Note: the PDK is modified. The flow below ran on IHP SG13G2 with a modified .lib file, in which the cells' delays, pin capacitances and power were randomly rescaled. The results are therefore not those of the original IHP SG13G2. The other PDK files (.lef, .gds, wire RC) are unchanged.

### config.mk
export PLATFORM = ihp-sg13g2
export DESIGN_NAME = memory_stage
export DESIGN_NICKNAME = d
export VERILOG_FILES = /design/src/rtl/cpu_pkg.sv /design/src/rtl/mem_lane_align.sv /design/src/rtl/memory_stage.sv
export SDC_FILE = /design/constraint.sdc
export NUM_CORES = 1
export LEC_CHECK = 0
export ABC_AREA = 0
export BUFFER_PORTS_ARGS = -buffer_cell sg13g2_buf_2
export CAP_MARGIN = 20
export CORE_MARGIN = 24
export CORE_UTILIZATION = 59
export CTS_CLUSTER_SIZE = 5
export DETAILED_ROUTE_END_ITERATION = 10
export LIB_FILES = /design/modified/sg13g2_stdcell_typ_1p20V_25C.lib
export PLACE_DENSITY_LB_ADDON = 0.08
export SLEW_MARGIN = 25
export SYNTH_ARGS = -nofsm -noshare
export SYNTH_HDL_FRONTEND = slang
export SYNTH_SLANG_ARGS = --single-unit
export TNS_END_PERCENT = 100
### constraint.sdc
create_clock -name clk -period 3 [get_ports clk]
set_input_delay 0.6 -clock clk [delete_from_list [all_inputs] [get_ports clk]]
set_output_delay 0.6 -clock clk [all_outputs]
set_load 0.03 [all_outputs]
### src/rtl/cpu_pkg.sv
// cpu_pkg: funct3 access codes, memory-stage FSM states, lane count and the captured/writeback record types
package cpu_pkg;
  localparam int LANES = 4;
  localparam logic [2:0] F3_B  = 3'b000;
  localparam logic [2:0] F3_H  = 3'b001;
  localparam logic [2:0] F3_W  = 3'b010;
  localparam logic [2:0] F3_BU = 3'b100;
  localparam logic [2:0] F3_HU = 3'b101;
  typedef enum logic {IDLE, REQ} state_e;
  typedef struct packed {
    logic        we;
    logic        regwrite;
    logic [4:0]  regdest;
    logic        memtoreg;
    logic [2:0]  funct3;
    logic [31:0] addr;
    logic [31:0] rs2;
  } req_t;
  typedef struct packed {
    logic        valid;
    logic        regwrite;
    logic [4:0]  regdest;
    logic        memtoreg;
    logic [31:0] alu;
    logic [31:0] mem_data;
    logic        fault;
  } wb_t;
endpackage

### src/rtl/mem_lane_align.sv
// mem_lane_align: byte-lane steering (funct3/addr/store in; wdata/wstrb/load data/misaligned/illegal out)
module mem_lane_align
  import cpu_pkg::*;
(
  input  logic [2:0]  funct3_i,
  input  logic [1:0]  addr_i,
  input  logic        store_i,
  input  logic [31:0] rs2_i,
  input  logic [31:0] rdata_i,
  output logic [31:0] wdata_o,
  output logic [3:0]  wstrb_o,
  output logic [31:0] rdata_o,
  output logic        misaligned_o,
  output logic        illegal_o
);
  logic [31:0] lane;
  assign lane = rdata_i >> {addr_i, 3'b000};
  assign rdata_o = funct3_i == F3_B  ? {{24{lane[7]}}, lane[7:0]} :
                   funct3_i == F3_H  ? {{16{lane[15]}}, lane[15:0]} :
                   funct3_i == F3_BU ? {24'd0, lane[7:0]} :
                   funct3_i == F3_HU ? {16'd0, lane[15:0]} : rdata_i;
  assign wdata_o = funct3_i == F3_B ? {LANES{rs2_i[7:0]}} :
                   funct3_i == F3_H ? {2{rs2_i[15:0]}} : rs2_i;
  assign wstrb_o = (funct3_i == F3_B ? 4'b0001 : funct3_i == F3_H ? 4'b0011 : 4'b1111) << addr_i;
  assign illegal_o = store_i ? !(funct3_i inside {F3_B, F3_H, F3_W})
                             : !(funct3_i inside {F3_B, F3_H, F3_W, F3_BU, F3_HU});
  assign misaligned_o = (funct3_i[1:0] == 2'b01 && addr_i[0]) || (funct3_i[1:0] == 2'b10 && addr_i != 2'b00);
endmodule

### src/rtl/memory_stage.sv
// memory_stage: load/store stage (execute inputs + stop_behind, dmem req/ready port, registered writeback outputs + fault)
module memory_stage
  import cpu_pkg::*;
#(
  parameter int TIMEOUT = 16,
  parameter int XLEN    = 32
) (
  input  logic            clk,
  input  logic            rst,
  input  logic            in_valid,
  input  logic            in_MemRead,
  input  logic            in_MemWrite,
  input  logic            in_RegWrite,
  input  logic [4:0]      in_RegDest,
  input  logic            in_MemToReg,
  input  logic [2:0]      in_funct3,
  input  logic [XLEN-1:0] alu_result,
  input  logic [XLEN-1:0] rs2_value,
  output logic            stop_behind,
  output logic            mem_req,
  output logic            mem_we,
  output logic [XLEN-1:0] mem_addr,
  output logic [XLEN-1:0] mem_wdata,
  output logic [3:0]      mem_wstrb,
  input  logic [XLEN-1:0] mem_rdata,
  input  logic            mem_ready,
  output logic            out_valid,
  output logic            out_RegWrite,
  output logic [4:0]      out_RegDest,
  output logic            out_MemToReg,
  output logic [XLEN-1:0] out_alu_result,
  output logic [XLEN-1:0] out_mem_data,
  output logic            out_fault
);
  state_e state_q, state_d;
  logic [31:0] cnt_q, cnt_d;
  req_t cap_q, cap_d;
  wb_t wb_q, wb_d;
  logic in_req, bad, misaligned, illegal;
  logic [31:0] wdata, rdata_fmt;
  logic [3:0] wstrb;
  assign in_req = state_q == REQ;
  // The aligner checks the incoming instruction in IDLE and steers the captured access in REQ.
  mem_lane_align u_align (
    .funct3_i    (in_req ? cap_q.funct3 : in_funct3),
    .addr_i      (in_req ? cap_q.addr[1:0] : alu_result[1:0]),
    .store_i     (in_req ? cap_q.we : in_MemWrite),
    .rs2_i       (cap_q.rs2),
    .rdata_i     (mem_rdata),
    .wdata_o     (wdata),
    .wstrb_o     (wstrb),
    .rdata_o     (rdata_fmt),
    .misaligned_o(misaligned),
    .illegal_o   (illegal)
  );
  assign bad = misaligned || illegal;
  always_comb begin
    state_d = state_q;
    cnt_d = cnt_q;
    cap_d = cap_q;
    wb_d = '0;
    if (!in_req) begin
      if (in_valid) begin
        cap_d = '{we: in_MemWrite, regwrite: in_RegWrite, regdest: in_RegDest, memtoreg: in_MemToReg,
                  funct3: in_funct3, addr: alu_result, rs2: rs2_value};
        wb_d.valid = !(in_MemRead || in_MemWrite) || bad;
        wb_d.fault = (in_MemRead || in_MemWrite) && bad;
        wb_d.regwrite = !(in_MemRead || in_MemWrite) && in_RegWrite && in_RegDest != 5'd0;
        wb_d.regdest = in_RegDest;
        wb_d.memtoreg = in_MemToReg;
        wb_d.alu = alu_result;
        state_d = (in_MemRead || in_MemWrite) && !bad ? REQ : IDLE;
        cnt_d = '0;
      end
    end else if (mem_ready) begin
      state_d = IDLE;
      wb_d.valid = 1'b1;
      wb_d.regwrite = cap_q.regwrite && cap_q.regdest != 5'd0;
      wb_d.regdest = cap_q.regdest;
      wb_d.memtoreg = cap_q.memtoreg;
      wb_d.alu = cap_q.addr;
      wb_d.mem_data = cap_q.we ? 32'd0 : rdata_fmt;
    end else begin
      cnt_d = cnt_q + 32'd1;
      // The counter holds the number of unanswered REQ cycles already elapsed.
      if (TIMEOUT != 0 && cnt_q == 32'(TIMEOUT - 1)) begin
        state_d = IDLE;
        wb_d.valid = 1'b1;
        wb_d.fault = 1'b1;
        wb_d.regdest = cap_q.regdest;
        wb_d.memtoreg = cap_q.memtoreg;
        wb_d.alu = cap_q.addr;
      end
    end
  end
  always_ff @(posedge clk) begin
    if (rst) begin
      state_q <= IDLE;
      cnt_q <= '0;
      cap_q <= '0;
      wb_q <= '0;
    end else begin
      state_q <= state_d;
      cnt_q <= cnt_d;
      cap_q <= cap_d;
      wb_q <= wb_d;
    end
  end
  assign mem_req = in_req;
  assign stop_behind = in_req;
  assign mem_we = in_req && cap_q.we;
  assign mem_addr = {cap_q.addr[31:2], 2'b00};
  assign mem_wdata = mem_we ? wdata : '0;
  assign mem_wstrb = mem_we ? wstrb : '0;
  assign out_valid = wb_q.valid;
  assign out_RegWrite = wb_q.regwrite;
  assign out_RegDest = wb_q.regdest;
  assign out_MemToReg = wb_q.memtoreg;
  assign out_alu_result = wb_q.alu;
  assign out_mem_data = wb_q.mem_data;
  assign out_fault = wb_q.fault;
endmodule

### ihp-sg13g2_excerpts/config.mk
# Excerpt of ihp-sg13g2/config.mk
# The design's config.mk overrides what is set with ?=.
export DONT_USE_CELLS += \
sg13g2_lgcp_1 \
sg13g2_sighold \
sg13g2_slgcp_1 \
sg13g2_dfrbp_2
export CORE_MARGIN ?= 17.5
export PLACE_DENSITY ?= 0.65
export MIN_ROUTING_LAYER    ?= Metal2
export MAX_ROUTING_LAYER    ?= Metal5
### ihp-sg13g2_excerpts/tech.lef
# Excerpt of ihp-sg13g2/lef/sg13g2_tech.lef
LAYER Metal2
  TYPE ROUTING ;
  DIRECTION VERTICAL ;
  PITCH 0.48 ;
  WIDTH 0.20 ;
END Metal2
LAYER Metal3
  TYPE ROUTING ;
  DIRECTION HORIZONTAL ;
  PITCH 0.42 ;
  WIDTH 0.20 ;
END Metal3
LAYER Metal4
  TYPE ROUTING ;
  DIRECTION VERTICAL ;
  PITCH 0.48 ;
  WIDTH 0.20 ;
END Metal4
LAYER Metal5
  TYPE ROUTING ;
  DIRECTION HORIZONTAL ;
  PITCH 0.42 ;
  WIDTH 0.20 ;
END Metal5
# Excerpt of ihp-sg13g2/lef/sg13g2_stdcell.lef
SITE CoreSite
  CLASS CORE ;
  SIZE 0.48 BY 3.78 ;
END CoreSite
### ihp-sg13g2_excerpts/setRC.tcl
# Excerpt of ihp-sg13g2/setRC.tcl
# kohm/um and pF/um, for estimates until the routed wires are extracted.
set_layer_rc -layer Metal2 -resistance 2.53519E-03 -capacitance 1.69121E-04
set_layer_rc -layer Metal3 -resistance 1.54329E-03 -capacitance 1.82832E-04
set_layer_rc -layer Metal4 -resistance 6.31424E-04 -capacitance 1.66454E-04
set_layer_rc -layer Metal5 -resistance 6.84051E-04 -capacitance 8.57431E-05
set_wire_rc -signal -resistance 2.07259E-03 -capacitance 1.73072E-04
set_wire_rc -clock -resistance 2.48603E-03 -capacitance 1.44812E-04
### ihp-sg13g2_excerpts/modified/cells.lib
/* modified .lib (not the original values) */
/* Excerpt of the modified library that the flow read. It holds, for a selection of cell families,
   the type with the most total area after synthesis (run 1). Some cells of the worst setup path
   after synthesis (run 1) are included. Some of that path's arcs have their delay table, with only
   the index points near the path's slews and loads. Of an arc's conditions, only those that set its
   delay on the path are kept. Further tables are examples, with their first few index points only.
   Other cells, attributes and tables are omitted. */
/* /design/modified/sg13g2_stdcell_typ_1p20V_25C.lib (modified) */
library (sg13g2_stdcell_typ_1p20V_25C) {
  delay_model : table_lookup;
  capacitive_load_unit (1,pf);
  leakage_power_unit : "1pW";
  time_unit : "1ns";
  voltage_unit : "1V";
  nom_voltage : 1.2;
  power_lut_template (POWER_7x7ds1) {
    variable_1 : input_transition_time;
    variable_2 : total_output_net_capacitance;
  }
  lu_table_template (TIMING_DELAY_7x7ds1) {
    variable_1 : input_net_transition;
    variable_2 : total_output_net_capacitance;
  }
  power_lut_template (passive_POWER_7x1ds1) {
    variable_1 : input_transition_time;
  }
  cell (sg13g2_a21o_1) {
    area : 12.7008;
    pin (X) {
      direction : "output";
      function : "((A1*A2)+B1)";
      timing () {
        related_pin : "B1";
        timing_sense : positive_unate;
        timing_type : combinational;
        when : "(A1 * !A2)";
        cell_rise (TIMING_DELAY_7x7ds1) {
          index_1 ("0.0966, 0.174");
          index_2 ("0.001, 0.0234");
          values ( \
            "0.120859, 0.215168", \
            "0.150398, 0.247951" \
          );
        }
      }
    }
    pin (A1) {
      direction : "input";
      capacitance : 0.0033698;
    }
    pin (A2) {
      direction : "input";
      capacitance : 0.0034811;
    }
    pin (B1) {
      direction : "input";
      capacitance : 0.00326322;
    }
  }
  cell (sg13g2_a21oi_1) {
    area : 9.072;
    cell_leakage_power : 184.308;
    pin (Y) {
      direction : "output";
      function : "!((A1*A2)+B1)";
      timing () {
        related_pin : "A2";
        timing_sense : negative_unate;
        timing_type : combinational;
        cell_rise (TIMING_DELAY_7x7ds1) {
          index_1 ("0.0186, 0.0966");
          index_2 ("0.001, 0.0234, 0.039, 0.0648");
          values ( \
            "0.0763742, 0.259167, 0.384749, 0.592432", \
            "0.115543, 0.305295, 0.431074, 0.638686" \
          );
        }
      }
      internal_power () {
        related_pin : "B1";
        rise_power (POWER_7x7ds1) {
          index_1 ("0.0186, 0.0966, 0.174");
          index_2 ("0.001, 0.0234, 0.039");
          values ( \
            "0.00231502, 0.00277691, 0.0027343", \
            "0.00225366, 0.00252001, 0.00256959", \
            "0.00241263, 0.00244099, 0.00250241" \
          );
        }
      }
    }
    pin (A1) {
      direction : "input";
      capacitance : 0.00373726;
    }
    pin (A2) {
      direction : "input";
      capacitance : 0.00378137;
    }
    pin (B1) {
      direction : "input";
      capacitance : 0.00356908;
    }
  }
  cell (sg13g2_and2_1) {
    area : 9.072;
    cell_leakage_power : 213.296;
    pin (X) {
      direction : "output";
      function : "(A*B)";
      timing () {
        related_pin : "A";
        timing_sense : positive_unate;
        timing_type : combinational;
        cell_rise (TIMING_DELAY_7x7ds1) {
          index_1 ("0.0186, 0.0966, 0.174");
          index_2 ("0.001, 0.0234, 0.039");
          values ( \
            "0.0716013, 0.145889, 0.193088", \
            "0.106366, 0.181705, 0.228822", \
            "0.12918, 0.205411, 0.252772" \
          );
        }
      }
    }
    pin (A) {
      direction : "input";
      capacitance : 0.00223745;
    }
    pin (B) {
      direction : "input";
      capacitance : 0.00223179;
    }
  }
  cell (sg13g2_buf_1) {
    area : 7.2576;
    cell_leakage_power : 167.682;
    pin (X) {
      direction : "output";
      function : "A";
      timing () {
        related_pin : "A";
        timing_sense : positive_unate;
        timing_type : combinational;
        cell_rise (TIMING_DELAY_7x7ds1) {
          index_1 ("0.0186, 0.0966");
          index_2 ("0.001, 0.0234, 0.039");
          values ( \
            "0.055665, 0.129153, 0.177958", \
            "0.0929312, 0.167135, 0.21602" \
          );
        }
        cell_fall (TIMING_DELAY_7x7ds1) {
          index_1 ("0.0186, 0.0966");
          index_2 ("0.001, 0.0234");
          values ( \
            "0.0590221, 0.120838", \
            "0.0957391, 0.159192" \
          );
        }
      }
    }
    pin (A) {
      direction : "input";
      capacitance : 0.00215022;
    }
  }
  cell (sg13g2_dfrbpq_1) {
    area : 48.9888;
    cell_leakage_power : 648.355;
    pin (Q) {
      direction : "output";
      function : "IQ";
      timing () {
        related_pin : "CLK";
        timing_sense : non_unate;
        timing_type : rising_edge;
        cell_rise (TIMING_DELAY_7x7ds1) {
          index_1 ("0.0186, 0.0966, 0.174");
          index_2 ("0.001, 0.0234, 0.039");
          values ( \
            "0.175069, 0.248143, 0.296657", \
            "0.217149, 0.290866, 0.33951", \
            "0.245898, 0.31948, 0.368112" \
          );
        }
      }
    }
    pin (CLK) {
      direction : "input";
      capacitance : 0.00249271;
      internal_power () {
        rise_power (passive_POWER_7x1ds1) {
          index_1 ("0.0186, 0.0966");
          values ( \
            "0.0144713, 0.0139653" \
          );
        }
      }
    }
    pin (D) {
      direction : "input";
      capacitance : 0.00127766;
    }
    pin (RESET_B) {
      direction : "input";
      capacitance : 0.00457799;
    }
    ff (IQ,IQN) {
      clear : "RESET_B'";
      clocked_on : "CLK";
      next_state : "D";
    }
  }
  cell (sg13g2_inv_1) {
    area : 5.4432;
    cell_leakage_power : 70.5636;
    pin (Y) {
      direction : "output";
      function : "!(A)";
      timing () {
        related_pin : "A";
        timing_sense : negative_unate;
        timing_type : combinational;
        cell_rise (TIMING_DELAY_7x7ds1) {
          index_1 ("0.0186, 0.0966");
          index_2 ("0.001, 0.0234, 0.039");
          values ( \
            "0.0252946, 0.104423, 0.157609", \
            "0.0489951, 0.156676, 0.211981" \
          );
        }
      }
    }
    pin (A) {
      direction : "input";
      capacitance : 0.00246601;
    }
  }
  cell (sg13g2_mux2_1) {
    area : 18.144;
    cell_leakage_power : 381.825;
    pin (X) {
      direction : "output";
      function : "(!S*A0)+(S*A1)";
      timing () {
        related_pin : "A0";
        timing_sense : positive_unate;
        timing_type : combinational;
        cell_rise (TIMING_DELAY_7x7ds1) {
          index_1 ("0.0186, 0.0966");
          index_2 ("0.001, 0.0234, 0.039");
          values ( \
            "0.118977, 0.225328, 0.292176", \
            "0.172459, 0.279311, 0.346305" \
          );
        }
      }
    }
    pin (A0) {
      direction : "input";
      capacitance : 0.00297519;
    }
    pin (A1) {
      direction : "input";
      capacitance : 0.00308653;
    }
    pin (S) {
      direction : "input";
      capacitance : 0.00540383;
    }
  }
  cell (sg13g2_nand2_1) {
    area : 7.2576;
    cell_leakage_power : 93.4324;
    pin (Y) {
      direction : "output";
      function : "!(A*B)";
      timing () {
        related_pin : "B";
        timing_sense : negative_unate;
        timing_type : combinational;
        cell_fall (TIMING_DELAY_7x7ds1) {
          index_1 ("0.0186, 0.0966, 0.174");
          index_2 ("0.001, 0.0234, 0.039");
          values ( \
            "0.0525913, 0.192263, 0.287789", \
            "0.0895416, 0.24759, 0.344292", \
            "0.110957, 0.294539, 0.396003" \
          );
        }
      }
      internal_power () {
        related_pin : "B";
        rise_power (POWER_7x7ds1) {
          index_1 ("0.0186, 0.0966, 0.174");
          index_2 ("0.001, 0.0234, 0.039");
          values ( \
            "0.00145779, 0.00156805, 0.00154961", \
            "0.00134379, 0.00146632, 0.0014702", \
            "0.00143073, 0.00142023, 0.00144797" \
          );
        }
      }
    }
    pin (A) {
      direction : "input";
      capacitance : 0.00271277;
    }
    pin (B) {
      direction : "input";
      capacitance : 0.00279943;
    }
  }
  cell (sg13g2_nor2_1) {
    area : 7.2576;
    cell_leakage_power : 100.337;
    pin (Y) {
      direction : "output";
      function : "!(A+B)";
    }
    pin (A) {
      direction : "input";
      capacitance : 0.00310149;
    }
    pin (B) {
      direction : "input";
      capacitance : 0.00297744;
    }
  }
  cell (sg13g2_nor3_1) {
    area : 9.072;
    pin (Y) {
      direction : "output";
      function : "!(A+B+C)";
      timing () {
        related_pin : "A";
        timing_sense : negative_unate;
        timing_type : combinational;
        cell_rise (TIMING_DELAY_7x7ds1) {
          index_1 ("0.0186, 0.0966");
          index_2 ("0.001, 0.0234");
          values ( \
            "0.0675546, 0.24253", \
            "0.0900592, 0.266626" \
          );
        }
      }
    }
    pin (A) {
      direction : "input";
      capacitance : 0.0030712;
    }
    pin (B) {
      direction : "input";
      capacitance : 0.00308271;
    }
    pin (C) {
      direction : "input";
      capacitance : 0.00295674;
    }
  }
  cell (sg13g2_o21ai_1) {
    area : 9.072;
    cell_leakage_power : 144.37;
    pin (Y) {
      direction : "output";
      function : "!((A1+A2)*B1)";
      timing () {
        related_pin : "A1";
        timing_sense : negative_unate;
        timing_type : combinational;
        cell_rise (TIMING_DELAY_7x7ds1) {
          index_1 ("0.0186, 0.0966, 0.174");
          index_2 ("0.001, 0.0234");
          values ( \
            "0.082215, 0.275061", \
            "0.117278, 0.314919", \
            "0.140077, 0.349031" \
          );
        }
      }
    }
    pin (A1) {
      direction : "input";
      capacitance : 0.00289953;
    }
    pin (A2) {
      direction : "input";
      capacitance : 0.00287292;
    }
    pin (B1) {
      direction : "input";
      capacitance : 0.00276028;
    }
  }
  cell (sg13g2_or2_1) {
    area : 9.072;
    cell_leakage_power : 182.683;
    pin (X) {
      direction : "output";
      function : "(A+B)";
      timing () {
        related_pin : "A";
        timing_sense : positive_unate;
        timing_type : combinational;
        cell_rise (TIMING_DELAY_7x7ds1) {
          index_1 ("0.0186, 0.0966, 0.174");
          index_2 ("0.001, 0.0234");
          values ( \
            "0.0563667, 0.122341", \
            "0.0935304, 0.160028", \
            "0.117497, 0.184864" \
          );
        }
      }
    }
    pin (A) {
      direction : "input";
      capacitance : 0.00251812;
    }
    pin (B) {
      direction : "input";
      capacitance : 0.00234306;
    }
  }
  cell (sg13g2_tiehi) {
    area : 7.2576;
    cell_leakage_power : 118.455;
    pin (L_HI) {
      direction : "output";
      function : "1";
    }
  }
  cell (sg13g2_xor2_1) {
    area : 14.5152;
    cell_leakage_power : 199.602;
    pin (X) {
      direction : "output";
      function : "(A^B)";
      timing () {
        related_pin : "A";
        timing_sense : non_unate;
        timing_type : combinational;
        cell_rise (TIMING_DELAY_7x7ds1) {
          index_1 ("0.0186, 0.0966, 0.174");
          index_2 ("0.001, 0.0234");
          values ( \
            "0.0522663, 0.169694", \
            "0.0777322, 0.199153", \
            "0.0933165, 0.223951" \
          );
        }
      }
    }
    pin (A) {
      direction : "input";
      capacitance : 0.00700923;
    }
    pin (B) {
      direction : "input";
      capacitance : 0.00626544;
    }
  }
}
The following results are with the modified .lib, not the original.
Cells and area after synthesis (run 1), for the excerpt's cell types

Instances and area:

| cell type                     | number | area of all instances (sq um) |
|---|---|---|
| dfrbpq_1                      | 181    | 8867.0 |
| nand2_1                       | 253    | 1836.2 |
| a21oi_1                       | 123    | 1115.9 |
| buf_1                         | 101    | 733.0 |
| a21o_1                        | 52     | 660.4 |
| nor2_1                        | 80     | 580.6 |
| and2_1                        | 57     | 517.1 |
| mux2_1                        | 22     | 399.2 |
| nor3_1                        | 28     | 254.0 |
| o21ai_1                       | 23     | 208.7 |
| inv_1                         | 24     | 130.6 |
| xor2_1                        | 6      | 87.1 |
| or2_1                         | 6      | 54.4 |
| tiehi                         | 1      | 7.3 |
| types not in the excerpt (22) | 153    | 1801.3 |
| total                         | 1110   | 17252.7 |

Worst setup path after synthesis (run 1), arc by arc

No wires, ideal clock.

Path type: input to output
Input arrival: 0.6000 ns

Arcs:

| cell type | timing arc | transitions  | input transition (ns) | fanout | output load (pF) | arc delay (ns) | output arrival (ns) |
|---|---|---|---|---|---|---|---|
| buf_1     | A -> X     | fall -> fall | 0.0000                | 8      | 0.0216           | 0.1068         | 0.7068 |
| nor3_1    | A -> Y     | fall -> rise | 0.0833                | 2      | 0.0105           | 0.1611         | 0.8679 |
| a21o_1    | B1 -> X    | rise -> rise | 0.1510                | 1      | 0.0022           | 0.1467         | 1.0146 |
| buf_1     | A -> X     | rise -> rise | 0.0393                | 5      | 0.0138           | 0.1077         | 1.1223 |
| buf_1     | A -> X     | rise -> rise | 0.0740                | 10     | 0.0306           | 0.1787         | 1.3010 |
| nand2_1   | B -> Y     | rise -> fall | 0.1489                | 1      | 0.0037           | 0.1253         | 1.4263 |
| a21oi_1   | A2 -> Y    | fall -> rise | 0.0734                | 1      | 0.0300           | 0.3448         | 1.7711 |

Arrival: 1.7711 ns
Data required time: 2.4000 ns
Path slack: 0.6289 ns

The following results are with the modified .lib, not the original.
==> results of run 1 <==
[state kept, by name (all words and copies together) (netlist names), 5 cells and up]
signal / cells
out_mem_data: 32
cnt_q: 32
cap_q: 45
mem_addr: 30
out_RegDest: 5
out_alu_result: 32
[worst reg2reg max path: cells and delay by family, from the launching register on]
kind	cells	stage delay, ns
multiplexers	1	0.40
AO/OA/AOI/OAI	2	0.57
flip-flops	1	0.24
AND/OR/NAND/NOR	2	0.38
buffers and inverters	3	0.64
[worst paths after layout]
kind	start	endpoint	slack (ns)	cells past startpoint
setup / recovery	mem_req	mem_wstrb[2]	0.34	7
hold / removal	mem_rdata[3]	out_mem_data[3]	0.37	3
setup reg to reg	mem_req	out_mem_data[19]	0.64	8
hold reg to reg	cap_q[73]	out_RegWrite	0.38	2
[logic make-up after synthesis]
family | Yosys count
and+or+nand+nor | 523
AOI/OAI and AO/OA | 215
DFF | 181
buffers and inverters | 157
muxes | 22
xor gates and xnor gates | 10
other | 2
[metal layers]
| metal | wire (um) | global-route usage, % | up-vias |
|---|---|---|---|
| Metal3 | 15700 | 15.3 | 203 |
| Metal5 | 7 | 0 | - |
| Metal1 | - | - | 4483 |
| Metal4 | 1680 | 0.668 | 4 |
| Metal2 | 22100 | 28.7 | 3808 |
[power by group]
part,total (uW),internal [uW],switching (uW)
sequential,4460,4420,39.3
combinational,451,150,300
clock,2140,1420,722
[layout make-up]
cell class,instances,area (sq um)
Clock buffer,60,1600
Inverter,24,131
Tie cell,183,1330
Fill cell,1276,6500
Sequential cell,181,8870
Timing Repair Buffer,343,2950
Multi-Input combinational cell,770,7040
[cell usage in the layout (no fill, tap or decap), types with 16 or more instances in the layout]
cell type / instances
dfrbpq_1: 181
a21oi_1: 123
nand2_1: 253
nand4_1: 23
buf_8: 33
and2_1: 57
buf_16: 16
nor3_1: 28
a21o_1: 52
buf_2: 265
tiehi: 181
o21ai_1: 23
nor2_1: 80
mux2_1: 22
inv_1: 24
buf_1: 89
[through the flow]
stage	std cells	setup slack [ns]	cell area, sq um
6_report	1561	0.342	21900
4_1_cts	1561	0.327	21900
2_1_floorplan	1291	0.629	18600
3_3_place_gp	1501	0.635	20300
5_1_grt	1561	0.203	21900
3_5_place_dp	1501	0.560	20300
==> flow_metrics.py, run 1 <==
metrics = {
    "critical_path": {
        "critPathMaxStageDelay_ns": 0.40,
        "critPathCaptureType": "primary output",
        "crit_fanout": 8,
        "cp_slowest_cell": "mux2_1",
        "crit_arrival_ns": 2.06,
        "critPathTopFamily": "buffers and inverters",
        "required_ns": 2.40,
        "crit_chain": "buf_1 -> mux2_1 -> buf_1 -> nor2b_1 -> a21oi_1 -> nor2_1 -> buf_2",
        "crit_top_cell": "buf_1",
        "path_class": "register to primary output",
        "crit_buf_inv": 3,
        "cp-start-kind": "register",
    },
    "sta": {
        "fanout_violations": 1,
        "fmax_mhz": 376,
        "tns_ns": 0,
        "slew_violations": 0,
        "skew_ns": 0.00982,
        "tightest_slew_ns": 0.518,
        "min_period_ns": 2.66,
        "rsz0062_at_grt": "false",
        "setup_viol_count_final": 0,
        "min_period_over_period_pct": 88.6,
        "fin_hold_ws_ns": 0.372,
        "slew-limit-headroom_pct": 79.3,
        "hold_violations": 0,
    },
    "clock_tree": {
        "path_clk_slew_ns": 0.03,
        "clock_path_buffers": 3,
        "tritoncts": "done",
        "cts_resized": 0,
        "insertion_delay_ns": 0.41,
        "cts-root-buf": "buf_8",
        "postCtsSetupRepairBufs": 0,
        "cts_made_buffers": 49,
        "hold_buffers": 0,
        "cts.sinks": 181,
        "htree_levels": 5,
    },
    "synthesis": {
        "yosys_warnings": 1,
        "synthesis.area_sq_um": 17300,
        "synth_ff_type": "dfrbpq_1",
        "synth_seq_cells": 181,
        "synth_xor_area_share_pct": 0.841,
        "postSynthCellCount": 1110,
        "synth_top_area_share_pct": 51.4,
        "yosys.area.top_type": "dfrbpq_1",
        "synth_compound_area_share_pct": 12.7,
        "synth_comb_area_leader": "simple AND/OR/NAND/NOR gates",
        "synth.avg_cell_area_sq_um": 15.5,
        "seq_area_frac_synth_pct": 51.4,
        "synth.most_common_cell": "nand2_1",
        "synthTopCellsByArea": "dfrbpq_1 (51%), nand2_1 (11%), a21oi_1 (6.5%)",
        "yosys-top-cells-count": "nand2_1 (253), dfrbpq_1 (181), a21oi_1 (123), buf_1 (101), nor2_1 (80)",
        "synth_mux_area_share_pct": 2.31,
        "synth.distinct_cells": 36,
        "synth-simple-area-share_pct": 25.0,
    },
    "run_status": {
        "violations": "max-fanout violations",
        "status": "complete, but fails checks",
    },
    "place": {
        "port-buffer-count": 253,
        "dpl.hpwl_mm": 31.8,
        "gp_congestion": 0.594,
    },
    "die": {
        "dieArea_sq_um": 48000,
        "initial_utilization_pct": 60.7,
        "core_area_sq_um": 28400,
        "taps": 0,
        "die_w_um": 219,
        "io_pins": 256,
        "rows": 44,
        "die_h_um": 219,
    },
    "power_and_ir_drop": {
        "power_density_nw_per_um2": 322,
        "peakVddDrop_mv": 10.7,
        "p_leak_uw": 0.929,
        "power_uw": 7050,
    },
    "global_route": {
        "grt_max_degree": 17,
        "track_usage_pct": 10.8,
        "grt_pass1_vias": 8518,
        "overflow": 0,
        "grt_pass1_wl_mm": 59.9,
        "antenna_found_initial": 0,
    },
    "detailed_routing": {
        "drt-total-wl_mm": 39.5,
        "dr_total_vias": 8498,
        "postRouteAntennaNets": 0,
        "dr.first_iter.drc_count": 601,
        "drc_errors": 0,
        "drt_first_pass_iters": 5,
        "wl_per_cell_um": 25.3,
        "via_per_inst": 5.44,
    },
    "layout": {
        "drive_gt1_share_pct": 20.6,
        "nets": 1664,
        "final_util_pct": 77.1,
        "syn_to_final_growth_pct": 27.1,
        "diodes": 0,
    },
    "flow_run": {
        "max-cap-violations": 0,
    },
    "worst_hold_path": {
        "hold_class": "input port to register",
    },
}
No activity file was read; power rests on OpenSTA's default activity.
==> inputs of run 2 (changes only) <==
--- a/config.mk
+++ b/config.mk
@@ -9,7 +9,7 @@
 export BUFFER_PORTS_ARGS = -buffer_cell sg13g2_buf_2
 export CAP_MARGIN = 20
 export CORE_MARGIN = 24
-export CORE_UTILIZATION = 59
+export CORE_UTILIZATION = 57
 export CTS_CLUSTER_SIZE = 5
 export DETAILED_ROUTE_END_ITERATION = 10
 export LIB_FILES = /design/modified/sg13g2_stdcell_typ_1p20V_25C.lib
The following results are with the modified .lib, not the original.
==> run 2 against run 1 <==
  * The flow still finishes with violations (max-fanout violations)
  * Clock skew is 0.00060 ns higher
  * Register-to-register slack lost 0.07 ns
  * Total power about the same
  * Wire length grew 2.2%
  * Design area grew 0.18%
  * Via count up 0.52%
  * Count of clock-buffer cells in the layout stayed put
  * Clock power about the same
  * Critical path type unchanged
  * Worst hold slack worse by 0.0049 ns
  * Non-clock buffer count up 5
  * Largest power group unchanged
  * Worst setup slack worse by 0.13 ns
==> flow_metrics.py, run 2 (same netlist as run 1, synthesis figures left out) <==
metrics = {
    "clock_tree": {
        "cts_resized": 0,
        "postCtsSetupRepairBufs": 0,
        "cts_made_buffers": 49,
        "clock_path_buffers": 3,
        "cts.sinks": 181,
        "htree_levels": 5,
        "hold_buffers": 0,
        "tritoncts": "done",
        "cts-root-buf": "buf_8",
        "insertion_delay_ns": 0.42,
        "path_clk_slew_ns": 0.03,
    },
    "sta": {
        "slew-limit-headroom_pct": 78.8,
        "hold_violations": 0,
        "setup_viol_count_final": 0,
        "skew_ns": 0.0104,
        "slew_violations": 0,
        "min_period_over_period_pct": 93.0,
        "tns_ns": 0,
        "tightest_slew_ns": 0.532,
        "rsz0062_at_grt": "false",
        "fmax_mhz": 358,
        "fin_hold_ws_ns": 0.367,
        "min_period_ns": 2.79,
        "fanout_violations": 1,
    },
    "detailed_routing": {
        "dr.first_iter.drc_count": 540,
        "metal2_length_mm": 22.2,
        "dr_total_vias": 8542,
        "wl_metal3_mm": 16.2,
        "drc_errors": 0,
        "drt-total-wl_mm": 40.4,
        "postRouteAntennaNets": 0,
        "wl_per_cell_um": 25.8,
        "via_per_inst": 5.45,
        "routed.top_layer": "Metal4",
        "wl_metal4_mm": 1.90,
        "drt_first_pass_iters": 5,
    },
    "layout": {
        "drive_gt1_share_pct": 20.6,
        "n_fill_cell": 1395,
        "nets": 1669,
        "diodes": 0,
        "syn_to_final_growth_pct": 27.3,
        "final_util_pct": 74.3,
        "final_common_cell": "buf_2",
        "largest_register_ffs": 45,
        "final_cell_mix": "buf_2 (267), nand2_1 (253), dfrbpq_1 (181), tiehi (181), a21oi_1 (123)",
        "top_register": "cap_q",
    },
    "die": {
        "rows": 45,
        "dieArea_sq_um": 49300,
        "die_h_um": 222,
        "die_w_um": 222,
        "io_pins": 256,
        "initial_utilization_pct": 58.4,
        "core_area_sq_um": 29600,
        "taps": 0,
    },
    "place": {
        "port-buffer-count": 253,
        "gp_congestion": 0.549,
        "dpl.hpwl_mm": 32.3,
    },
    "critical_path": {
        "required_ns": 2.40,
        "setup.worst_path.start": "mem_req",
        "crit_arrival_ns": 2.19,
        "critPathCaptureType": "primary output",
        "r2r_end": "out_mem_data[24]",
        "reg2reg_depth": 8,
        "path_class": "register to primary output",
        "r2r_start": "mem_req",
        "crit_fanout": 8,
        "cp-start-kind": "register",
        "endpoint": "mem_wdata[9]",
        "r2r_slack_ns": 0.57,
    },
    "power_and_ir_drop": {
        "p_leak_uw": 1.05,
        "p_sw_uw": 1070,
        "peakVddDrop_mv": 5.85,
        "p_int_uw": 5990,
        "switching_share_pct": 15.1,
        "p_seq_share_pct": 63.2,
        "power_frac_comb_pct": 6.4,
        "power_density_nw_per_um2": 321,
        "clkPwrFrac_pct": 30.4,
    },
    "global_route": {
        "grt_max_degree": 17,
        "grt_pass1_wl_mm": 59.9,
        "track_usage_pct": 10.6,
        "grt_pass1_vias": 8513,
        "overflow": 0,
        "antenna_found_initial": 0,
    },
    "flow_run": {
        "max-cap-violations": 0,
    },
    "run_status": {
        "status": "complete, but fails checks",
        "violations": "max-fanout violations",
    },
    "worst_hold_path": {
        "hold_class": "input port to register",
    },
}
[run 2: cell types whose count changed in the layout (fill, tap and decap cells not counted), sizes merged]
cell / previous run / this run
buf: 403 / 408
[run 2: worst min-delay path by stage]
| stage | start | to | cells after the start |
|---|---|---|---|
| after floorplan | cnt_q[29] | cnt_q[29] | 2 |
| after global placement | cnt_q[3] | cnt_q[3] | 2 |
| after detailed placement | cnt_q[3] | cnt_q[3] | 2 |
| after CTS | mem_rdata[4] | out_mem_data[4] | 3 |
| after global routing | mem_rdata[4] | out_mem_data[4] | 3 |
| final | mem_rdata[4] | out_mem_data[4] | 3 |
[run 2: cell type report]
type	instances	area [sq um]	area share (%)
sequential	181	8870	40.4
multi-input combinational	770	7040	32.1
timing repair buffer	348	2990	13.6
clock buffer	60	1600	7.30
tie	183	1330	6.05
inverter	24	131	0.595
[run 2: critical path: stages (launching register included)]
cell	delay, ns
dfrbpq_1	0.30
buf_1	0.23
buf_1	0.20
nand2_1	0.28
buf_1	0.23
buf_1	0.21
a21oi_1	0.15
buf_2	0.17
[run 2: power by group through the flow]
| stage | logic (uW) | registers (uW) | clock network, uW |
|---|---|---|---|
| 3_3_place_gp | 440 | 4500 | 0 |
| 6_report | 455 | 4460 | 2150 |
| 2_1_floorplan | 271 | 4510 | 0 |
| 5_1_grt | 505 | 4460 | 2270 |
| 3_5_place_dp | 449 | 4500 | 0 |
| 4_1_cts | 452 | 4460 | 2170 |
[run 2: per-layer routing]
| metal | global-route usage, % | vias up |
|---|---|---|
| Metal3 | 15.1 | 241 |
| Metal1 | - | 4499 |
| Metal2 | 28.2 | 3802 |
| Metal4 | 0.459 | 0 |
| Metal5 | 0 | - |
[run 2: per-stage QoR]
stage	total power [uW]	area, sq um	worst slack [ns]	instances
after floorplan	4780	18600	0.629	1291
after global placement	4940	20400	0.638	1506
after detailed placement	4950	20400	0.572	1506
after CTS	7080	22000	0.222	1566
after global routing	7240	22000	0.0188	1566
final	7060	22000	0.210	1566
==> inputs of run 3 (changes only) <==
==> constraint.sdc (replaced) <==
create_clock -name clk -period 3 [get_ports clk]
set_input_delay 0.3 -clock clk [delete_from_list [all_inputs] [get_ports clk]]
set_output_delay 0.3 -clock clk [all_outputs]
set_load 0.03 [all_outputs]
The following results are with the modified .lib, not the original.
==> run 3 against run 2 <==
  * The run still ends with max-fanout violations unresolved
  * Utilization is 0.15 points lower
  * Sequential share of layout area is 0.080 points higher
  * Highest routed layer is now Metal5
  * Clock skew is 0.0027 ns lower
  * Critical endpoint is now mem_wdata[30]
==> flow_metrics.py, run 3 (same netlist as run 1, synthesis figures left out) <==
metrics = {
    "run_status": {
        "status": "complete, but fails checks",
        "violations": "max-fanout violations",
    },
    "sta": {
        "tns_ns": 0,
        "min_period_ns": 2.57,
        "fanout_violations": 1,
        "rsz0062_at_grt": "false",
        "fmax_mhz": 389,
        "slew_violations": 0,
        "hold_violations": 0,
        "tightest_slew_ns": 0.618,
        "slew-limit-headroom_pct": 75.4,
        "fin_ws_ns": 0.427,
        "setup_viol_count_final": 0,
        "min_period_over_period_pct": 85.8,
        "skew_ns": 0.00769,
    },
    "layout": {
        "drive_gt1_share_pct": 20.7,
        "final_common_cell": "buf_2",
        "nets": 1663,
        "syn_to_final_growth_pct": 27.0,
        "seqCellArea_sq_um": 8870,
        "multiInputGateArea_sq_um": 7040,
        "design_area_sq_um": 21900,
        "diodes": 0,
        "final_cell_mix": "buf_2 (267), nand2_1 (253), dfrbpq_1 (181), tiehi (181), a21oi_1 (123)",
        "n_fill_cell": 1389,
        "top_register": "cap_q",
        "largest_register_ffs": 45,
        "final_util_pct": 74.2,
    },
    "global_route": {
        "metal2_usage_pct": 27.8,
        "use_metal4_pct": 0.0450,
        "overflow": 0,
        "grt_pass1_vias": 8652,
        "grt_pass1_wl_mm": 60.2,
        "antenna_found_initial": 0,
        "grtUsagemetal3_pct": 15.5,
        "track_usage_pct": 10.5,
        "busiest_layer": "Metal2",
        "grt_max_degree": 17,
    },
    "critical_path": {
        "path_class": "register to primary output",
        "r2r_slack_ns": 0.72,
        "critPathMaxStageDelay_ns": 0.38,
        "critPathCaptureType": "primary output",
        "crit_chain": "buf_2 -> buf_1 -> nor4_1 -> a21oi_1 -> buf_1 -> a21oi_1 -> o21ai_1 -> and2_1 -> buf_2",
        "crit_fanout": 8,
        "required_ns": 2.70,
        "cp_slowest_cell": "a21oi_1",
        "crit_buf_inv": 4,
        "cp-start-kind": "register",
        "crit_arrival_ns": 2.27,
        "critPathTopFamily": "buffers and inverters",
    },
    "power_and_ir_drop": {
        "power_density_nw_per_um2": 322,
        "power_uw": 7070,
        "p_leak_uw": 1.06,
        "peakVddDrop_mv": 5.26,
    },
    "detailed_routing": {
        "wl_per_cell_um": 25.4,
        "drc_errors": 0,
        "drt-total-wl_mm": 39.6,
        "dr_total_vias": 8636,
        "postRouteAntennaNets": 0,
        "via_per_inst": 5.54,
        "dr.first_iter.drc_count": 545,
        "drt_first_pass_iters": 5,
    },
    "die": {
        "dieArea_sq_um": 49300,
        "die_h_um": 222,
        "rows": 45,
        "taps": 0,
        "core_area_sq_um": 29600,
        "die_w_um": 222,
        "io_pins": 256,
        "initial_utilization_pct": 58.4,
    },
    "clock_tree": {
        "postCtsSetupRepairBufs": 0,
        "cts_made_buffers": 49,
        "clock_path_buffers": 3,
        "cts.sinks": 181,
        "cts-root-buf": "buf_8",
        "path_clk_slew_ns": 0.03,
        "tritoncts": "done",
        "cts_resized": 0,
        "hold_buffers": 0,
        "htree_levels": 5,
        "insertion_delay_ns": 0.41,
    },
    "place": {
        "dpl.hpwl_mm": 32.0,
        "place_ws_ns": 0.740,
        "gp_congestion": 0.546,
        "place_area_sq_um": 20300,
        "port-buffer-count": 253,
    },
    "flow_run": {
        "max-cap-violations": 0,
    },
    "worst_hold_path": {
        "hold_class": "input port to register",
    },
}
run 3: cell types whose count changed in the layout (fill, tap and decap cells not counted), sizes merged:
cell and delta:
buf -6
run 3: tightest hold or removal path, stage by stage:
cell and delay [ns]:
buf_2 0.06, nor2_1 0.05, nor3_1 0.03
run 3: cell type report:
| cell class | instances | area share, % |
|---|---|---|
| multi-input combinational | 770 | 32.1 |
| timing repair buffer | 342 | 13.4 |
| inverter | 24 | 0.596 |
| sequential | 181 | 40.5 |
| tie | 183 | 6.06 |
| clock buffer | 60 | 7.32 |
run 3: final timing paths:
check / from / to / cells past startpoint
setup / recovery: mem_req / mem_wdata[30] / 9
hold / removal: mem_rdata[6] / out_mem_data[6] / 3
setup reg to reg: mem_req / out_mem_data[25] / 10
hold reg to reg: cnt_q[3] / cnt_q[3] / 2
run 3: routing by layer:
metal   wire (um)  up-vias
Metal1          -     4480
Metal4       1350        2
Metal5          2        -
Metal2      21900     3921
Metal3      16300      233
run 3: per-stage QoR:
stage / std cells / hold WS, ns
floorplan: 1291 / 0.328
global placement: 1500 / 0.361
detailed placement: 1500 / 0.365
CTS: 1560 / 0.0478
global route: 1560 / 0.0450
finish: 1560 / 0.0708
run 3: report_power, final:
part	total, uW	switching (uW)	internal [uW]
registers	4460	38.0	4420
clock network	2150	730	1420
logic	456	305	151
